### config.mk
export PLATFORM = asap7
export DESIGN_NAME = forward_scoreboard
export DESIGN_NICKNAME = d
export VERILOG_FILES = /design/src/rtl/riscv_pkg.sv /design/src/rtl/fwd_priority_sel.sv /design/src/rtl/forward_scoreboard.sv
export SDC_FILE = /design/constraint.sdc
export NUM_CORES = 1
export LEC_CHECK = 0
export BUFFER_PORTS_ARGS = -buffer_cell BUFx4_ASAP7_75t_R
export CAP_MARGIN = 15
export CORE_ASPECT_RATIO = 2
export CORE_MARGIN = 1
export CORE_UTILIZATION = 55
export CORNER = TC
export CTS_CLUSTER_SIZE = 25
export DETAILED_ROUTE_END_ITERATION = 8
export PLACE_DENSITY = 0.82
export SLEW_MARGIN = 20
export SYNTH_ARGS = -nofsm -noshare
export SYNTH_HDL_FRONTEND = slang
export SYNTH_SLANG_ARGS = --single-unit
export TNS_END_PERCENT = 5
### constraint.sdc
# times in ps, capacitances in fF
create_clock -name clk -period 590 [get_ports clk]
set_clock_uncertainty 20 [all_clocks]
set_input_delay 59 -clock clk [delete_from_list [all_inputs] [get_ports clk]]
set_output_delay 59 -clock clk [all_outputs]
set_load 10 [all_outputs]
### src/rtl/riscv_pkg.sv
// -----------------------------------------------------------------------------
// riscv_pkg
// Shared definitions for the integer pipeline hazard logic.
//   reg_addr_t       : architectural register index (x0..x31)
//   FWD_SEL_REGFILE  : forward-select code meaning "read the register file"
// Widths that depend on pipeline parameters stay local to their modules.
// -----------------------------------------------------------------------------
package riscv_pkg;

    localparam int NUM_ARCH_REGS   = 32;
    localparam int REG_ADDR_W      = 5;
    localparam int FWD_SEL_REGFILE = 0;

    typedef logic [REG_ADDR_W-1:0] reg_addr_t;

endpackage

### src/rtl/fwd_priority_sel.sv
// -----------------------------------------------------------------------------
// fwd_priority_sel
// Picks the forwarding source for one operand. The youngest stage holding a
// write to the operand's register wins. x0 always reads the register file,
// because x0 is hard-wired to zero and must never pick up a stale stage value.
// Ports:
//   rs        in  : operand register address
//   fwd_valid in  : per stage, stage holds a register write
//   fwd_rd    in  : per stage, destination register held
//   sel       out : FWD_SEL_REGFILE, or k+1 for stage k
// -----------------------------------------------------------------------------
module fwd_priority_sel
    import riscv_pkg::*;
#(
    parameter int NUM_FWD = 2,
    parameter int SEL_W   = $clog2(NUM_FWD + 1)
) (
    input  reg_addr_t                   rs,
    input  logic      [NUM_FWD-1:0]     fwd_valid,
    input  reg_addr_t [NUM_FWD-1:0]     fwd_rd,
    output logic      [SEL_W-1:0]       sel
);

    // Scan oldest to youngest so the youngest match overwrites older ones.
    always_comb begin
        sel = SEL_W'(FWD_SEL_REGFILE);
        if (rs != '0) begin
            for (int k = NUM_FWD - 1; k >= 0; k--) begin
                if (fwd_valid[k] && (fwd_rd[k] == rs)) begin
                    sel = SEL_W'(k + 1);
                end
            end
        end
    end

endmodule

### src/rtl/forward_scoreboard.sv
// -----------------------------------------------------------------------------
// forward_scoreboard
// Register scoreboard for the ID/EX issue point. Each register x1..x31 owns a
// down-counter holding the number of cycles until its pending result becomes
// forwardable. A source with a count above 1 is a RAW hazard; a count of 1
// means the value is in a forwarding stage this cycle and is bypassed instead.
// A destination whose pending write would retire after the new one is a WAW
// hazard (out-of-order completion) and also stalls.
// Ports:
//   clk, rst_n       : clock, synchronous active-low reset
//   issue_valid      : instruction presented for issue
//   issue_rs         : per source operand register
//   issue_rd         : destination register
//   issue_reg_write  : instruction writes issue_rd
//   issue_lat        : cycles until forwardable (0 = next cycle), clamped
//   fwd_valid/fwd_rd : per forwarding stage write information (0 = youngest)
//   flush            : discard all pending writes
//   stall            : issue held this cycle (combinational)
//   fwd_sel          : per source, 0 = register file, k+1 = stage k
//   busy             : per-register pending flag (bit 0 always 0)
//   stall_cycles     : saturating count of stalled cycles
// -----------------------------------------------------------------------------
module forward_scoreboard
    import riscv_pkg::*;
#(
    parameter int NUM_SRC = 2,
    parameter int NUM_FWD = 2,
    parameter int MAX_LAT = 8,
    parameter int LAT_W   = $clog2(MAX_LAT + 1),
    parameter int SEL_W   = $clog2(NUM_FWD + 1)
) (
    input  logic                              clk,
    input  logic                              rst_n,
    input  logic                              issue_valid,
    input  reg_addr_t [NUM_SRC-1:0]           issue_rs,
    input  reg_addr_t                         issue_rd,
    input  logic                              issue_reg_write,
    input  logic      [LAT_W-1:0]             issue_lat,
    input  logic      [NUM_FWD-1:0]           fwd_valid,
    input  reg_addr_t [NUM_FWD-1:0]           fwd_rd,
    input  logic                              flush,
    output logic                              stall,
    output logic      [NUM_SRC-1:0][SEL_W-1:0] fwd_sel,
    output logic      [31:0]                  busy,
    output logic      [31:0]                  stall_cycles
);

    // Counters must hold MAX_LAT+1, which can need one bit more than LAT_W
    // when MAX_LAT+1 is a power of two.
    localparam int CNT_W = $clog2(MAX_LAT + 2);

    logic [CNT_W-1:0] cnt_q [NUM_ARCH_REGS];
    logic [CNT_W-1:0] cnt_d [NUM_ARCH_REGS];
    logic [31:0]      stall_cycles_q;
    logic [31:0]      stall_cycles_d;

    logic [LAT_W-1:0] lat_clamped;
    logic [CNT_W-1:0] set_val;
    logic             raw_hit;
    logic             waw_hit;
    logic             stall_int;
    logic             issue_accept;
    logic             do_write;

    logic [NUM_SRC-1:0][SEL_W-1:0] sel_raw;

    always_comb begin
        lat_clamped = (issue_lat > LAT_W'(MAX_LAT)) ? LAT_W'(MAX_LAT) : issue_lat;
        set_val     = CNT_W'(lat_clamped) + CNT_W'(1);
    end

    // Hazard detection. A count of exactly 1 is covered by forwarding, so only
    // counts above 1 block a source. For WAW, the new write completes after
    // set_val cycles; an older write finishing later would clobber it.
    always_comb begin
        raw_hit = 1'b0;
        for (int i = 0; i < NUM_SRC; i++) begin
            if ((issue_rs[i] != '0) && (cnt_q[issue_rs[i]] > CNT_W'(1))) begin
                raw_hit = 1'b1;
            end
        end
        waw_hit = issue_reg_write && (issue_rd != '0) && (cnt_q[issue_rd] > set_val);
    end

    // Flush and reset both suppress the stall so the front end is never held
    // by writes that are being discarded.
    assign stall_int    = rst_n && issue_valid && !flush && (raw_hit || waw_hit);
    assign issue_accept = rst_n && issue_valid && !flush && !stall_int;
    assign do_write     = issue_accept && issue_reg_write && (issue_rd != '0);

    // Counter next-state: x0 stays zero, flush clears, a new issue overrides
    // the decrement of the same register.
    always_comb begin
        for (int r = 0; r < NUM_ARCH_REGS; r++) begin
            cnt_d[r] = '0;
            if ((r != 0) && !flush) begin
                if (do_write && (issue_rd == REG_ADDR_W'(r))) begin
                    cnt_d[r] = set_val;
                end else if (cnt_q[r] != '0) begin
                    cnt_d[r] = cnt_q[r] - CNT_W'(1);
                end
            end
        end
    end

    assign stall_cycles_d = (stall_int && (stall_cycles_q != '1)) ?
                            stall_cycles_q + 32'd1 : stall_cycles_q;

    always_ff @(posedge clk) begin
        if (!rst_n) begin
            for (int r = 0; r < NUM_ARCH_REGS; r++) begin
                cnt_q[r] <= '0;
            end
            stall_cycles_q <= '0;
        end else begin
            for (int r = 0; r < NUM_ARCH_REGS; r++) begin
                cnt_q[r] <= cnt_d[r];
            end
            stall_cycles_q <= stall_cycles_d;
        end
    end

    always_comb begin
        busy = '0;
        for (int r = 1; r < NUM_ARCH_REGS; r++) begin
            busy[r] = (cnt_q[r] != '0);
        end
    end

    genvar gi;
    generate
        for (gi = 0; gi < NUM_SRC; gi++) begin : g_src_sel
            fwd_priority_sel #(
                .NUM_FWD (NUM_FWD),
                .SEL_W   (SEL_W)
            ) u_sel (
                .rs        (issue_rs[gi]),
                .fwd_valid (fwd_valid),
                .fwd_rd    (fwd_rd),
                .sel       (sel_raw[gi])
            );
        end
    endgenerate

    assign fwd_sel      = rst_n ? sel_raw : '0;
    assign stall        = stall_int;
    assign stall_cycles = stall_cycles_q;

endmodule

==> results.md, run 1 <==
- The run finished with clean final reports.
- The sequential cell area fraction in the yosys report is 26.1%.
- The number of H-tree levels is 4.
- The clock period could shrink to 576 ps.
- After detailed routing, the number of remaining DRC violations is 0.
- The largest voltage drop on the vdd net is 2.22 mV.
- The number of vias per cell after detailed routing is 8.67.
- The number of post-CTS setup repair buffers is 0.
- The class of the tightest hold or removal check is in2reg.
- After routing the design area is 190 um^2.
- Setup violations remaining at the end of the flow were counted as 0.
- Summed over all cells, the static leakage comes to 194 nW.
- The buffer depth of the longest clock path is 2.
- The count of hold buffers inserted by post-cts repair is 0.
- Setup slack on the critical path of the routed design comes to 13.7 ps.
- The number of synthesized register bits is 156.
- Across every metal layer, demand over resource in global routing totals 14.6%.
- Synthesis produced a netlist with a net count of 1,581.
- The die covers 396 um^2.
- Setup total negative slack on the finished layout was measured at 0 ps.
- Once the floorplan was initialized, standard cells occupied 56.0% of the core.
- The number of inserted diodes is 0.
- Yosys instantiated no cell more often than INVx1_ASAP7_75t_R.
- For this run, the leading register cell type out of synthesis is DFFHQNx1_ASAP7_75t_R.
- The tool flagged a number of max-cap violations equal to 0.
- The port buffer count is 103.
- The actual transition at the worst max-transition pin is 213 ps.
- The average instance area after synthesis is 0.113 um^2.
- Summed over all nets, the switching power comes to 0.211 mW.
- The first-pass iteration count of the detailed router is 6.
- The instance area after placement is 183 um^2.
- The worst hold slack is 6.52 ps.
- The maximum number of pins on one net before global-route repair is 102.
- The data required time of the critical path is 511 ps.
- The net count of the finished layout is 1,600.
- In the synthesized netlist the async set-or-reset flop fraction comes to 0%.
- The routed layout has 15,300 vias.
- The fraction of synthesized cell area taken by the top area cell type is 26.1%.
- The aggregate routed wire length is 4.86 mm.
- Timing would allow up to 1740 MHz.
- Counting instances, the worst hold path has a depth of 2.
- The clock net in this run drives a total of 156 sinks.
- From synthesis to final layout, the design area changed by 9.28%.
- The worst max-slew margin expressed relative to the limit is 33.4%.
- After detailed routing, the wire length on M2 is 1.29 mm.
- The kind of end point of the critical path is an output port.
- The detailed-routed wire length on M3 is 2.66 mm.
- The sum of net half-perimeters after detailed placement is 3.61 mm.
- Summed over all nets, wire length on M4 after detailed routing comes to 551 um.
- Measured along the y axis, the die boundary spans 27.2 um.
- The post-synthesis cell count is 1,545.
- The final number of hold-violating endpoints is 0.
- The first global-routing pass estimated 7.24 mm of wire.
- The via count of the first global-routing pass is 13,900.
- The internal cell power is 0.584 mW.
- The portion of total power attributed to the clock network is 47.0%.
- The die is 14.6 um wide.
- The power per cell area is 4180 nW/um^2.
- In this run, distinct cell masters in the synthesized netlist total 38.
- The maximum fanout count along the critical path is 6.
- The switching part of the total is 26.6%.
- The yosys synthesis warning count is 1.
- TritonCTS built the clock tree.
- The number of fill cells in the layout is 1,660.
- The floorplan has 92 rows.
- Setup repair after global routing left no endpoint under its margin.
- By count the netlist is led by INVx1_ASAP7_75t_R (158), DFFHQNx1_ASAP7_75t_R (156), AO21x1_ASAP7_75t_R (145).
- The root buffer cell is BUFx8_ASAP7_75t_R.
- The number of cell instances on the worst register-to-register path is 11.
- The startpoint-to-endpoint class of the critical path is reg2out.
- The congestion estimate from routability-driven global placement came to 0.668.
- After synthesis, the cell types taking the most area are DFFHQNx1_ASAP7_75t_R (26%), OA211x2_ASAP7_75t_R (8.8%), AO21x1_ASAP7_75t_R (7.3%), NAND2x1_ASAP7_75t_R (6.3%), AND3x1_ASAP7_75t_R (5.8%).
- The floorplan step defined a core boundary enclosing 311 um^2.
- The total congestion overflow is 0.
- The TritonCTS buffer count is 17.
- After clock tree synthesis, the clock-pin slew on the worst setup and hold paths is 13 ps.
- Summing every instance area after synthesis gives 174 um^2.
- Before CTS, the worst setup slack after placement is 21.8 ps.
- The final critical path takes up 97.7% of the cycle.
- The number of top-level design ports is 105.
- After detailed routing, the average wire length per cell comes to 2.76 um.
- The final core utilization is 61.2%.
- The later pin in the worst-skew pair is clocked with a latency of 86 ps.
- The number of design-rule violations left by the first detailed-router iteration is 370.
- The data arrival time of the worst path is 497 ps.
- After clock tree synthesis, the repair step resized 0 gates.
- In this run, the combinational gates consume 13.3% of the power.
- The relative contribution of sequential cells to total power is 39.7%.
- STA classifies the critical path startpoint as a register.
- DFFHQNx1_ASAP7_75t_R takes more of the synthesized area than any other cell.
- The max-slew violation count is 0.
- The share of layout cells above drive strength 1 is 30.1%.
- The number of nets still failing antenna checks after routing is 0.
==> metal layers <==
metal | share of wire, % | GRT usage, %
M7 | 0 | 0
M6 | 0 | 0
M2 | 27 | 25.8
M5 | 7.3 | 7.48
M3 | 55 | 33.9
M4 | 11 | 3.18
==> final timing paths <==
kind | startpoint | to | slack [ps]
worst max-delay path | cnt_q[1][0]$_SDFF_PP0_ | stall | 14
worst min-delay path | rst_n | stall_cycles[5]$_SDFFE_PN0P_ | 7
worst max register to register | stall_cycles[1]$_SDFFE_PN0P_ | stall_cycles[23]$_SDFFE_PN0P_ | 23
worst min register to register | stall_cycles[24]$_SDFFE_PN0P_ | stall_cycles[24]$_SDFFE_PN0P_ | 42
==> cells by family after synthesis <==
family	count (synthesis)	share of synthesized area, %
compound gates	430	26.8
xor+xnor	28	2.58
fa+ha+maj	1	0.0753
buf+inv	304	10.3
flops	156	26.1
other cells	1	0.0251
simple gates	625	34.1
==> power by group through the flow <==
stage                     combinational (mW)  clock, mW  sequential (mW)
after floorplan                       0.0839          0            0.325
after global placement                 0.103          0            0.325
after detailed placement               0.103          0            0.325
after CTS                              0.104      0.372            0.316
after global routing                   0.108      0.381            0.316
final                                  0.106      0.373            0.316
==> worst max-delay path: stages, from the launching register on <==
cell,delay (ps)
DFFHQNx1_ASAP7_75t_R,71
INVx1_ASAP7_75t_R,21
OA21x2_ASAP7_75t_R,29
AO33x2_ASAP7_75t_R,40
OR4x1_ASAP7_75t_R,40
OA21x2_ASAP7_75t_R,30
XOR2x2_ASAP7_75t_R,33
AND5x1_ASAP7_75t_R,47
AOI21x1_ASAP7_75t_R,20
AO32x1_ASAP7_75t_R,41
BUFx4_ASAP7_75t_R,41
==> through the flow <==
stage / total power, mW / instances
global placement: 0.428 / 1729
detailed placement: 0.428 / 1729
floorplan: 0.409 / 1545
CTS: 0.792 / 1760
finish: 0.795 / 1760
global route: 0.805 / 1760
==> layout make-up <==
type | count | area, um^2 | share of cell area (%)
inverter | 158 | 6.91 | 3.63
timing repair buffer | 146 | 14.9 | 7.80
tap | 184 | 5.37 | 2.82
clock inverter | 7 | 0.671 | 0.352
clock buffer | 24 | 6.27 | 3.29
tie | 1 | 0.0437 | 0.0230
multi-input combinational | 1084 | 111 | 58.2
sequential | 156 | 45.5 | 23.9
==> sequential cells by signal (all words and copies together), names as in the netlist <==
| register | count |
|---|---|
| cnt_q | 124 |
| stall_cycles | 32 |
==> layout by cell type, fill, tap and decap left out, types with 8 or more instances in the layout <==
cell type and n:
OAI21x1_ASAP7_75t_R 35, AND4x1_ASAP7_75t_R 79, INVx1_ASAP7_75t_R 158, BUFx3_ASAP7_75t_R 33, AOI211x1_ASAP7_75t_R 17, AO221x1_ASAP7_75t_R 8
OR5x1_ASAP7_75t_R 48, XNOR2x2_ASAP7_75t_R 24, OA211x2_ASAP7_75t_R 132, OA21x2_ASAP7_75t_R 62, NOR2x1_ASAP7_75t_R 61, DFFHQNx1_ASAP7_75t_R 156
BUFx4_ASAP7_75t_R 103, AND5x1_ASAP7_75t_R 23, BUFx16f_ASAP7_75t_R 16, AO21x1_ASAP7_75t_R 145, NAND2x1_ASAP7_75t_R 126, BUFx6f_ASAP7_75t_R 10
OR2x2_ASAP7_75t_R 24, NAND3x1_ASAP7_75t_R 10, OR3x1_ASAP7_75t_R 53, AOI21x1_ASAP7_75t_R 16, AND2x2_ASAP7_75t_R 44, AND3x1_ASAP7_75t_R 115
OR4x1_ASAP7_75t_R 38
(Power assumes the default switching activity.)
==> run 2: changes to the inputs <==
--- a/config.mk
+++ b/config.mk
@@ -14,8 +14,11 @@
 export CTS_CLUSTER_SIZE = 25
 export DETAILED_ROUTE_END_ITERATION = 8
 export PLACE_DENSITY = 0.82
+export RECOVER_POWER = 100
 export SLEW_MARGIN = 20
 export SYNTH_ARGS = -nofsm -noshare
 export SYNTH_HDL_FRONTEND = slang
+export SYNTH_HIERARCHICAL = 1
+export SYNTH_MINIMUM_KEEP_SIZE = 0
 export SYNTH_SLANG_ARGS = --single-unit
 export TNS_END_PERCENT = 5
==> run 2 against run 1 <==
Net effect:
- fmax about the same
- combinational power up 4%
- wire length up 5.0%
- via count up 3.4%
- utilization down 0.29 points
- register-to-register slack better by 5 ps
- critical path depth unchanged
- hold slack better by 8.5 ps
- sequential power about the same
- sequential cell count unchanged
- sequential share of layout area down 0.89 points
- non-clock buffer count up 1
==> results.md, run 2 <==
- The clock edge transition at the registers on the reported setup and hold paths is 13 ps (about the same).
- The global-route usage over all layers is 14.6% (+0.040 points).
- The power per cell area is 4330 nW/um^2 (+3.6%).
- The maximum achievable frequency is 1740 MHz (about the same).
- The proportion of register bits with asynchronous set or reset after synthesis is 0% (unchanged).
- The area of the core is 325 um^2 (+4.4%).
- The worst setup path is captured at an output port.
- The post-synthesis to final-layout area growth is 9.12%.
- The class of the tightest hold or removal check is in2reg.
- The most critical setup path has its endpoint at stall.
- The internal reg-to-reg setup slack is 28 ps (+5 ps).
- The net count after synthesis came to 1,630 (+3.1%).
- The endpoint identified for the worst register-to-register timing path is cnt_q[2][2]$_SDFF_PP0_.
- The number of nets still failing antenna checks after routing is 0 (unchanged).
- The via count is 15,800 (+3.4%).
- The count of hold buffers inserted by post-cts repair came to 0 (unchanged).
- The maximum fanout count along the critical path is 7 (+1).
- The effective utilization at floorplan was 55.8% (-0.19 points).
- The number of synthesized register bits was 156 (unchanged).
- The post-cts gate resize count is 0 (unchanged).
- On the critical path, the stage with the largest delay is an instance of DFFHQNx1_ASAP7_75t_R.
- The average instance area after synthesis came to 0.114 um^2 (+0.83%).
- The largest voltage drop on the vdd net is 2.57 mV (+16%).
- The data required time of the critical path is 511 ps (about the same).
- The number of top-level design ports is 105 (unchanged).
- The routed wire length per instance is 2.80 um (+1.5%).
- The first-pass iteration count of the detailed router is 4 (-2).
- The number of post-CTS setup repair buffers came to 0 (unchanged).
- The number of cells in the design after placement is 1,790 (+3.5%).
- The global routing usage on M3 is 34.9% (+0.99 points).
- The sink count of the clock tree is 156 (unchanged).
- The run finished with clean final reports.
- The root buffer cell is BUFx8_ASAP7_75t_R.
- TritonCTS built the clock tree.
- The sum of net half-perimeters after detailed placement is 3.75 mm (+4.0%).
- The total die area is 411 um^2 (+3.6%).
- The data arrival time of the worst path is 497 ps (about the same).
- The count of cell types in the netlist is 36 (-5.3%).
- The yosys synthesis warning count came to 34 (+33).
- The worst setup path is of the reg2out kind.
- In this run the most used layer during global routing was M3.
- The final number of hold-violating endpoints is 0 (unchanged).
- The aggregate routed wire length is 5.10 mm (+5.0%).
- Tracing the worst setup path back leads to its startpoint at cnt_q[6][1]$_SDFF_PP0_.
- The critical path goes through AND3x1 -> AND3x1 -> AO21x1 -> OA211x2 -> OR3x1 -> OA211x2 -> BUFx2 -> OA22x2 -> INVx1 -> BUFx4.
- The sort of element at the start of the critical path is a register.
- The height of the chip is 27.7 um (+1.8%).
- The setup TNS after final layout came to 0 ps (unchanged).
- The most used flip-flop cell after synthesis is DFFHQNx1_ASAP7_75t_R.
- The number of vias per cell after detailed routing is 8.66 (about the same).
- The global-route track usage on M4 was 3.43% (+0.25 points).
- The critical register-to-register path startpoint is cnt_q[6][1]$_SDFF_PP0_.
- The number of cell instances on the worst register-to-register path is 12 (+1).
- The actual transition at the worst max-transition pin came to 244 ps (+31.2 ps).
- The maximum cell stage delay along the critical path is 75 ps (+4 ps).
- The sequential cell area fraction in the yosys report is 25.1% (-1.0 points).
- The kind of cell with the highest combined delay along the critical path is compound AO/OA/AOI/OAI gates.
- The total congestion overflow is 0 (unchanged).
- The portion of the clock cycle consumed by the worst path in the final layout is 97.6% (about the same).
- The net total in the final layout was 1,657 (+3.6%).
- The buffer depth of the longest clock path is 2 (unchanged).
- The max-slew violation count came to 0 (unchanged).
- Leaving out fill and tap cells, the most frequent cell in the layout is INVx1_ASAP7_75t_R.
- The cell taking the most area after synthesis is DFFHQNx1_ASAP7_75t_R.
- In the layout the commonest cells are INVx1_ASAP7_75t_R (182), DFFHQNx1_ASAP7_75t_R (156), OA21x2_ASAP7_75t_R (137).
- The worst hold slack is 15.0 ps (+8.45 ps).
- The port buffer count is 103 (unchanged).
- Setup repair after global routing left no endpoint under its margin.
- The die outline width was 14.8 um (+1.7%).
- The share of layout cells above drive strength 1 is 32.6% (+2.5 points).
- The worst max-slew margin expressed relative to the limit is 23.7% (-9.8 points).
- The number of flip-flops in the largest register is 124 (unchanged).
- The TritonCTS buffer count is 17 (unchanged).
- The leakage power of the design was 195 nW (+0.72%).
- The number of inserted diodes is 0 (unchanged).
- The depth of the critical timing path with buffers and inverters included is 10 (unchanged).
- The count of endpoints failing setup in the final report is 0 (unchanged).
- The standard-cell row count was 94 (+2.2%).
- The fraction of synthesized cell area taken by the top area cell type is 25.1% (-1.0 points).
- The count of non-filler cells in the finished layout is 1,822 (+3.5%).
- The synthesized cell area was 181 um^2 (+4.0%).
- The post-synthesis cell count is 1,594 (+3.2%).
- Among all cell types in the netlist, the one instantiated most often is INVx1_ASAP7_75t_R.
- The number of design rule violations left after detail routing is 0 (unchanged).
- The weighted congestion reported at the end of routability-driven placement was 0.639 (-4.3%).
- After synthesis, the most frequently instantiated cells are INVx1_ASAP7_75t_R (182), DFFHQNx1_ASAP7_75t_R (156), OA21x2_ASAP7_75t_R (137).
- The global-route wire length before repair is 7.61 mm (+5.1%).
- The number of buffer and inverter stages on the critical path is 3 (+1).
- The number of H-tree levels came to 4 (unchanged).
- The global-route track usage on M2 is 26.4% (+0.59 points).
- The via count of the first global-routing pass is 14,100 (+1.5%).
- The register with the most flip-flops is cnt_q.
- Sorting the synthesized cells by area gives the leading types as DFFHQNx1_ASAP7_75t_R (25%), OA21x2_ASAP7_75t_R (7.7%), OA211x2_ASAP7_75t_R (7.5%), AND3x1_ASAP7_75t_R (6.2%), NAND2x1_ASAP7_75t_R (5.6%).
- The reported max-cap violation count is 0 (unchanged).
- The number of design-rule violations left by the first detailed-router iteration was 424 (+15%).
- The latest clock arrival within the worst-skew pair came to 83 ps (-2 ps).
- The maximum number of pins on one net before global-route repair is 94 (-7.8%).
- The post-layout minimum cycle time is 576 ps (-0.548 ps).
- The final core utilization is 60.9% (-0.29 points).
run 2: cell types whose count changed in the layout (fill, tap and decap cells not counted), moves of 14 or more:
cell and delta:
OR5x1_ASAP7_75t_R -16, OA21x2_ASAP7_75t_R +75, BUFx2_ASAP7_75t_R +77, OA211x2_ASAP7_75t_R -15, XNOR2x1_ASAP7_75t_R +14, INVx1_ASAP7_75t_R +24, BUFx4_ASAP7_75t_R -66, AOI21x1_ASAP7_75t_R +32
AND5x1_ASAP7_75t_R +19, AO21x1_ASAP7_75t_R -52, AND4x1_ASAP7_75t_R -22, AOI211x1_ASAP7_75t_R +18
run 2: how the worst min path moves through the flow:
stage                                  start                            end  slack, ps  depth (start not counted)
6_report                               rst_n  stall_cycles[22]$_SDFFE_PN0P_         15                          2
5_1_grt                                rst_n  stall_cycles[22]$_SDFFE_PN0P_         12                          2
4_1_cts                                rst_n  stall_cycles[22]$_SDFFE_PN0P_         10                          2
3_5_place_dp   stall_cycles[31]$_SDFFE_PN0P_  stall_cycles[31]$_SDFFE_PN0P_         43                          1
3_3_place_gp   stall_cycles[31]$_SDFFE_PN0P_  stall_cycles[31]$_SDFFE_PN0P_         41                          1
2_1_floorplan  stall_cycles[31]$_SDFFE_PN0P_  stall_cycles[31]$_SDFFE_PN0P_         40                          1
run 2: layer usage:
metal | up-vias | routed length [um]
M7 | - | 0
M6 | 0 | 2
M5 | 4 | 253
M4 | 215 | 594
M3 | 1362 | 2840
M2 | 8413 | 1410
M1 | 5782 | -
run 2: kinds of logic after synthesis:
group                      share of synthesized area, %
DFF                                                25.1
xor gates and xnor gates                           2.50
buffers and inverters                              10.1
other                                            0.0241
adders and majority gates                        0.0724
AOI/OAI and AO/OA                                  31.0
and+or+nand+nor                                    31.2
run 2: power breakdown:
| group | internal [mW] | leakage [nW] | switching, mW | total (mW) |
|---|---|---|---|---|
| registers | 0.316 | 34.1 | 0.000394 | 0.316 |
| logic | 0.0389 | 148 | 0.0709 | 0.110 |
| clock network | 0.279 | 12.7 | 0.151 | 0.430 |
run 2: through the flow:
stage	area [um^2]	power [mW]	worst slack, ps
global placement	192	0.432	32.7
global route	198	0.867	10.2
floorplan	181	0.410	61.0
detailed placement	192	0.433	27.8
CTS	200	0.853	22.2
finish	198	0.856	14.2
run 2: final cells by class:
type	instances	area, um^2
Clock buffer	25	7.52
Clock inverter	7	1.08
Fill cell	1826	127
Inverter	182	7.96
Multi-Input combinational cell	1116	117
Sequential cell	156	45.5
Tap cell	188	5.48
Tie cell	1	0.0437
Timing Repair Buffer	147	12.8
==> run 3: changes to the inputs <==
--- a/config.mk
+++ b/config.mk
@@ -5,15 +5,16 @@
 export SDC_FILE = /design/constraint.sdc
 export NUM_CORES = 1
 export LEC_CHECK = 0
+export ABC_AREA = 1
 export BUFFER_PORTS_ARGS = -buffer_cell BUFx4_ASAP7_75t_R
 export CAP_MARGIN = 15
 export CORE_ASPECT_RATIO = 2
-export CORE_MARGIN = 1
+export CORE_MARGIN = 0.75
 export CORE_UTILIZATION = 55
 export CORNER = TC
 export CTS_CLUSTER_SIZE = 25
 export DETAILED_ROUTE_END_ITERATION = 8
-export PLACE_DENSITY = 0.82
+export PLACE_DENSITY = 0.81
 export RECOVER_POWER = 100
 export SLEW_MARGIN = 20
 export SYNTH_ARGS = -nofsm -noshare
==> run 3 against run 2 <==
Net effect:
- hold slack worse by 8.1 ps
- clock power is 1% higher
- global-route usage is 0.94 points lower
- register-to-register slack better by 17 ps
- critical path depth is 7 higher
- total power is 1.6% higher
- critical path type is now in2reg
- die area is 21% higher
- sequential cell count stayed put
- final cell count is 28% higher
- largest power group unchanged
- non-clock buffer count is 4 lower
- wire length is 8.4% higher
- synthesized cell count is 30% higher
==> results.md, run 3 <==
- The portion of total power attributed to the clock network is 50.0% (-0.2 points).
- CTS placed an instance of BUFx8_ASAP7_75t_R at the clock tree root.
- The relative contribution of sequential cells to total power came to 36.3% (-0.6 points).
- The total die area is 498 um^2 (+21%).
- The sum of net half-perimeters after detailed placement came to 4.33 mm (+16%).
- The port buffer count is 103 (unchanged).
- The number of fill cells in the layout is 2,306 (+26%).
- The number of post-CTS setup repair buffers is 0 (unchanged).
- The number of flip-flops in the largest register is 124 (unchanged).
- The number of cell instances on the worst register-to-register path is 15 (+3).
- The post-cts gate resize count came to 0 (unchanged).
- The dominant synthesized flop cell is DFFHQNx1_ASAP7_75t_R.
- The largest voltage drop on the vdd net is 2.65 mV (+3.1%).
- The weighted congestion reported at the end of routability-driven placement is 0.638 (-0.17%).
- The number of nets still failing antenna checks after routing is 0 (unchanged).
- The yosys synthesis warning count is 34 (unchanged).
- The net count after synthesis is 2,116 (+30%).
- The number of H-tree levels is 4 (unchanged).
- Summed over all instances, the cell type with the most area after synthesis is DFFHQNx1_ASAP7_75t_R.
- The number of top-level design ports was 105 (unchanged).
- The TritonCTS clock tree is done.
- The TritonCTS buffer count is 17 (unchanged).
- The total congestion overflow was 0 (unchanged).
- The number of vias per cell after detailed routing was 7.51 (-13%).
- The worst max-slew margin expressed relative to the limit came to 11.6% (-12 points).
- The final core utilization is 59.1% (-1.8 points).
- The number of synthesized register bits is 156 (unchanged).
- The register with the most flip-flops in the final layout is cnt_q.
- The effective utilization at floorplan is 55.4% (-0.43 points).
- The maximum fanout count along the critical path is 48 (+41).
- The data required time of the critical path came to 635 ps (+124 ps).
- The count of endpoints failing setup in the final report came to 0 (unchanged).
- The standard-cell row count is 108 (+15%).
- The global-route wire length before repair came to 8.66 mm (+14%).
- The post-layout instance area is 252 um^2 (+27%).
- The most common cell after layout, fill and taps aside is AOI21x1_ASAP7_75t_R.
- The setup TNS after final layout is 0 ps (unchanged).
- The global-route usage over all layers was 13.7% (-0.94 points).
- The die outline width is 16.2 um (+8.9%).
- The clock edge transition at the registers on the reported setup and hold paths is 14 ps (about the same).
- The latest clock arrival within the worst-skew pair is 88 ps (+5 ps).
- The total power after layout was 0.870 mW (+1.6%).
- The startpoint-to-endpoint class of the critical path is in2reg.
- The fraction of synthesized cell area taken by the top area cell type came to 19.3% (-5.8 points).
- The internal cell power came to 0.627 mW (-1.0%).
- The switching power of the nets came to 0.242 mW (+9.0%).
- The number of design-rule violations left by the first detailed-router iteration is 242 (-43%).
- The maximum achievable frequency is 1830 MHz (+5.2%).
- The first-pass iteration count of the detailed router is 4 (unchanged).
- The sink count of the clock tree came to 156 (unchanged).
- The class of the tightest hold or removal check is in2reg.
- The routed wire length per instance was 2.38 um (-15%).
- In the post-synthesis netlist, the biggest area contributors are DFFHQNx1_ASAP7_75t_R (19%), AOI21x1_ASAP7_75t_R (13%), OAI21x1_ASAP7_75t_R (13%), NAND3x1_ASAP7_75t_R (12%), NOR2x1_ASAP7_75t_R (9.4%).
- The proportion of register bits with asynchronous set or reset after synthesis is 0% (unchanged).
- The number of inserted diodes is 0 (unchanged).
- The count of cells along the worst hold path was 4 (+2).
- The worst setup path is launched from an input port.
- The aggregate routed wire length is 5.53 mm (+8.4%).
- AOI21x1_ASAP7_75t_R is the most common cell in the netlist.
- The via count of the first global-routing pass came to 16,800 (+19%).
- In the layout the commonest cells are AOI21x1_ASAP7_75t_R (269), OAI21x1_ASAP7_75t_R (263), INVx1_ASAP7_75t_R (254), NOR2x1_ASAP7_75t_R (254), NAND2x1_ASAP7_75t_R (183).
- The number of design rule violations left after detail routing came to 0 (unchanged).
- The share of layout cells above drive strength 1 came to 17.1% (-16 points).
- The reported max-cap violation count came to 0 (unchanged).
- The synthesized cell area is 236 um^2 (+30%).
- Setup repair after global routing left no endpoint under its margin.
- The leakage power of the design is 229 nW (+17%).
- The fraction of power consumed by combinational cells is 13.7% (+0.9 points).
- The via count is 17,500 (+11%).
- The power per cell area is 3450 nW/um^2 (-20%).
- The commonest cells after synthesis are AOI21x1_ASAP7_75t_R (269), OAI21x1_ASAP7_75t_R (263), INVx1_ASAP7_75t_R (258).
- The post-synthesis cell count is 2,080 (+30%).
- The actual transition at the worst max-transition pin is 283 ps (+38.6 ps).
- The worst path setup slack after routing is 42.9 ps (+28.6 ps).
- From synthesis to final layout, the design area changed by 6.68%.
- The worst setup slack before clock tree synthesis is 61.8 ps (+34.0 ps).
- The average instance area after synthesis is 0.114 um^2 (about the same).
- The data arrival time of the worst path is 592 ps (+96 ps).
- The flow ran to the end, and the final reports show no timing, DRC or antenna violations.
- The final number of hold-violating endpoints was 0 (unchanged).
- The count of cell types in the netlist is 37 (+2.8%).
- STA classifies the critical path endpoint as a register.
- The portion of the clock cycle consumed by the worst path in the final layout is 92.7% (-4.9 points).
- The area of the core is 427 um^2 (+31%).
- The buffer depth of the longest clock path was 2 (unchanged).
- The count of non-filler cells in the finished layout is 2,327 (+28%).
- The max-slew violation count was 0 (unchanged).
- The instance area after placement is 246 um^2 (+28%).
- The number of cells in the design after placement is 2,295 (+28%).
- The height of the chip is 30.8 um (+11%).
- The post-layout minimum cycle time is 547 ps (-28.6 ps).
- The switching part of the total is 27.9% (+1.9 points).
- The worst hold slack is 6.84 ps (-8.14 ps).
- The maximum number of pins on one net before global-route repair is 49 (-48%).
- The net total in the final layout is 2,135 (+29%).
- The sequential cell area fraction in the yosys report is 19.3% (-5.8 points).
==> run 3: changes by cell type in the layout (fill, tap and decap cells not counted), sizes merged, moves of 58 or more <==
cell / before / now
AOI21: 48 / 269
OA21: 137 / 24
NOR2: 52 / 265
INV: 187 / 276
NAND3: 9 / 170
NAND2: 116 / 196
OA211: 117 / 0
AND4: 61 / 3
OAI21: 36 / 263
==> run 3: power groups by stage <==
stage | sequential [mW] | clock (mW) | combinational [mW]
3_3_place_gp | 0.325 | 0 | 0.118
6_report | 0.316 | 0.435 | 0.119
2_1_floorplan | 0.325 | 0 | 0.0985
4_1_cts | 0.316 | 0.437 | 0.119
3_5_place_dp | 0.325 | 0 | 0.119
5_1_grt | 0.315 | 0.448 | 0.123
==> run 3: kinds of logic (layout without fill, tap and decap cells) <==
kind of cell	after synthesis	after routing	synth area share, %
flops	156	156	19.3
xor+xnor	50	50	3.48
compound gates	641	641	30.8
simple gates	819	819	36.4
buf+inv	413	444	10.1
other cells	1	1	0.0185
==> run 3: repair_timing <==
action / 4_1_cts / 5_1_grt
hold endpoints to repair: 1 / 0
hold buffers: 1 / 0
setup endpoints to repair: 0 / 0
==> run 3: worst max-delay path: stages <==
cell and delay [ps]:
BUFx4_ASAP7_75t_R 28, BUFx10_ASAP7_75t_R 37, NAND2x1_ASAP7_75t_R 40, INVx2_ASAP7_75t_R 34, NAND3x1_ASAP7_75t_R 25, NAND2x1_ASAP7_75t_R 15
NOR3x1_ASAP7_75t_R 17, NAND2x1_ASAP7_75t_R 14, AOI21x1_ASAP7_75t_R 19, NOR2x1_ASAP7_75t_R 16, NAND2x1_ASAP7_75t_R 16, OAI21x1_ASAP7_75t_R 13
OAI21x1_ASAP7_75t_R 24, NOR2x2_ASAP7_75t_R 19, BUFx2_ASAP7_75t_R 92, NAND3x1_ASAP7_75t_R 49, AOI21x1_ASAP7_75t_R 16
==> run 3: routing by layer <==
| layer | GRT usage [%] | vias up | routed length [um] |
|---|---|---|---|
| M6 | 0 | 0 | 0 |
| M5 | 4.92 | 2 | 254 |
| M7 | 0 | - | 0 |
| M4 | 2.02 | 149 | 452 |
| M1 | - | 6789 | - |
| M2 | 24.3 | 9612 | 1510 |
| M3 | 33.9 | 932 | 3320 |
==> run 3: cell type report <==
type / count / area [um^2] / area share (%)
clock buffer: 24 / 7.58 / 3.01
clock inverter: 7 / 0.875 / 0.347
inverter: 270 / 12.2 / 4.82
multi-input combinational: 1510 / 167 / 66.2
sequential: 156 / 45.5 / 18.0
tap: 216 / 6.30 / 2.50
tie: 1 / 0.0437 / 0.0174
timing repair buffer: 143 / 12.7 / 5.02
==> run 3: path summary, 6_finish.rpt <==
kind	startpoint	endpoint	slack, ps
hold / removal	rst_n	stall_cycles[23]$_SDFFE_PN0P_	7
hold reg to reg	stall_cycles[31]$_SDFFE_PN0P_	stall_cycles[31]$_SDFFE_PN0P_	47
setup / recovery	issue_rd[0]	cnt_q[15][0]$_SDFF_PP0_	43
setup reg to reg	cnt_q[1][2]$_SDFF_PP0_	cnt_q[15][0]$_SDFF_PP0_	45
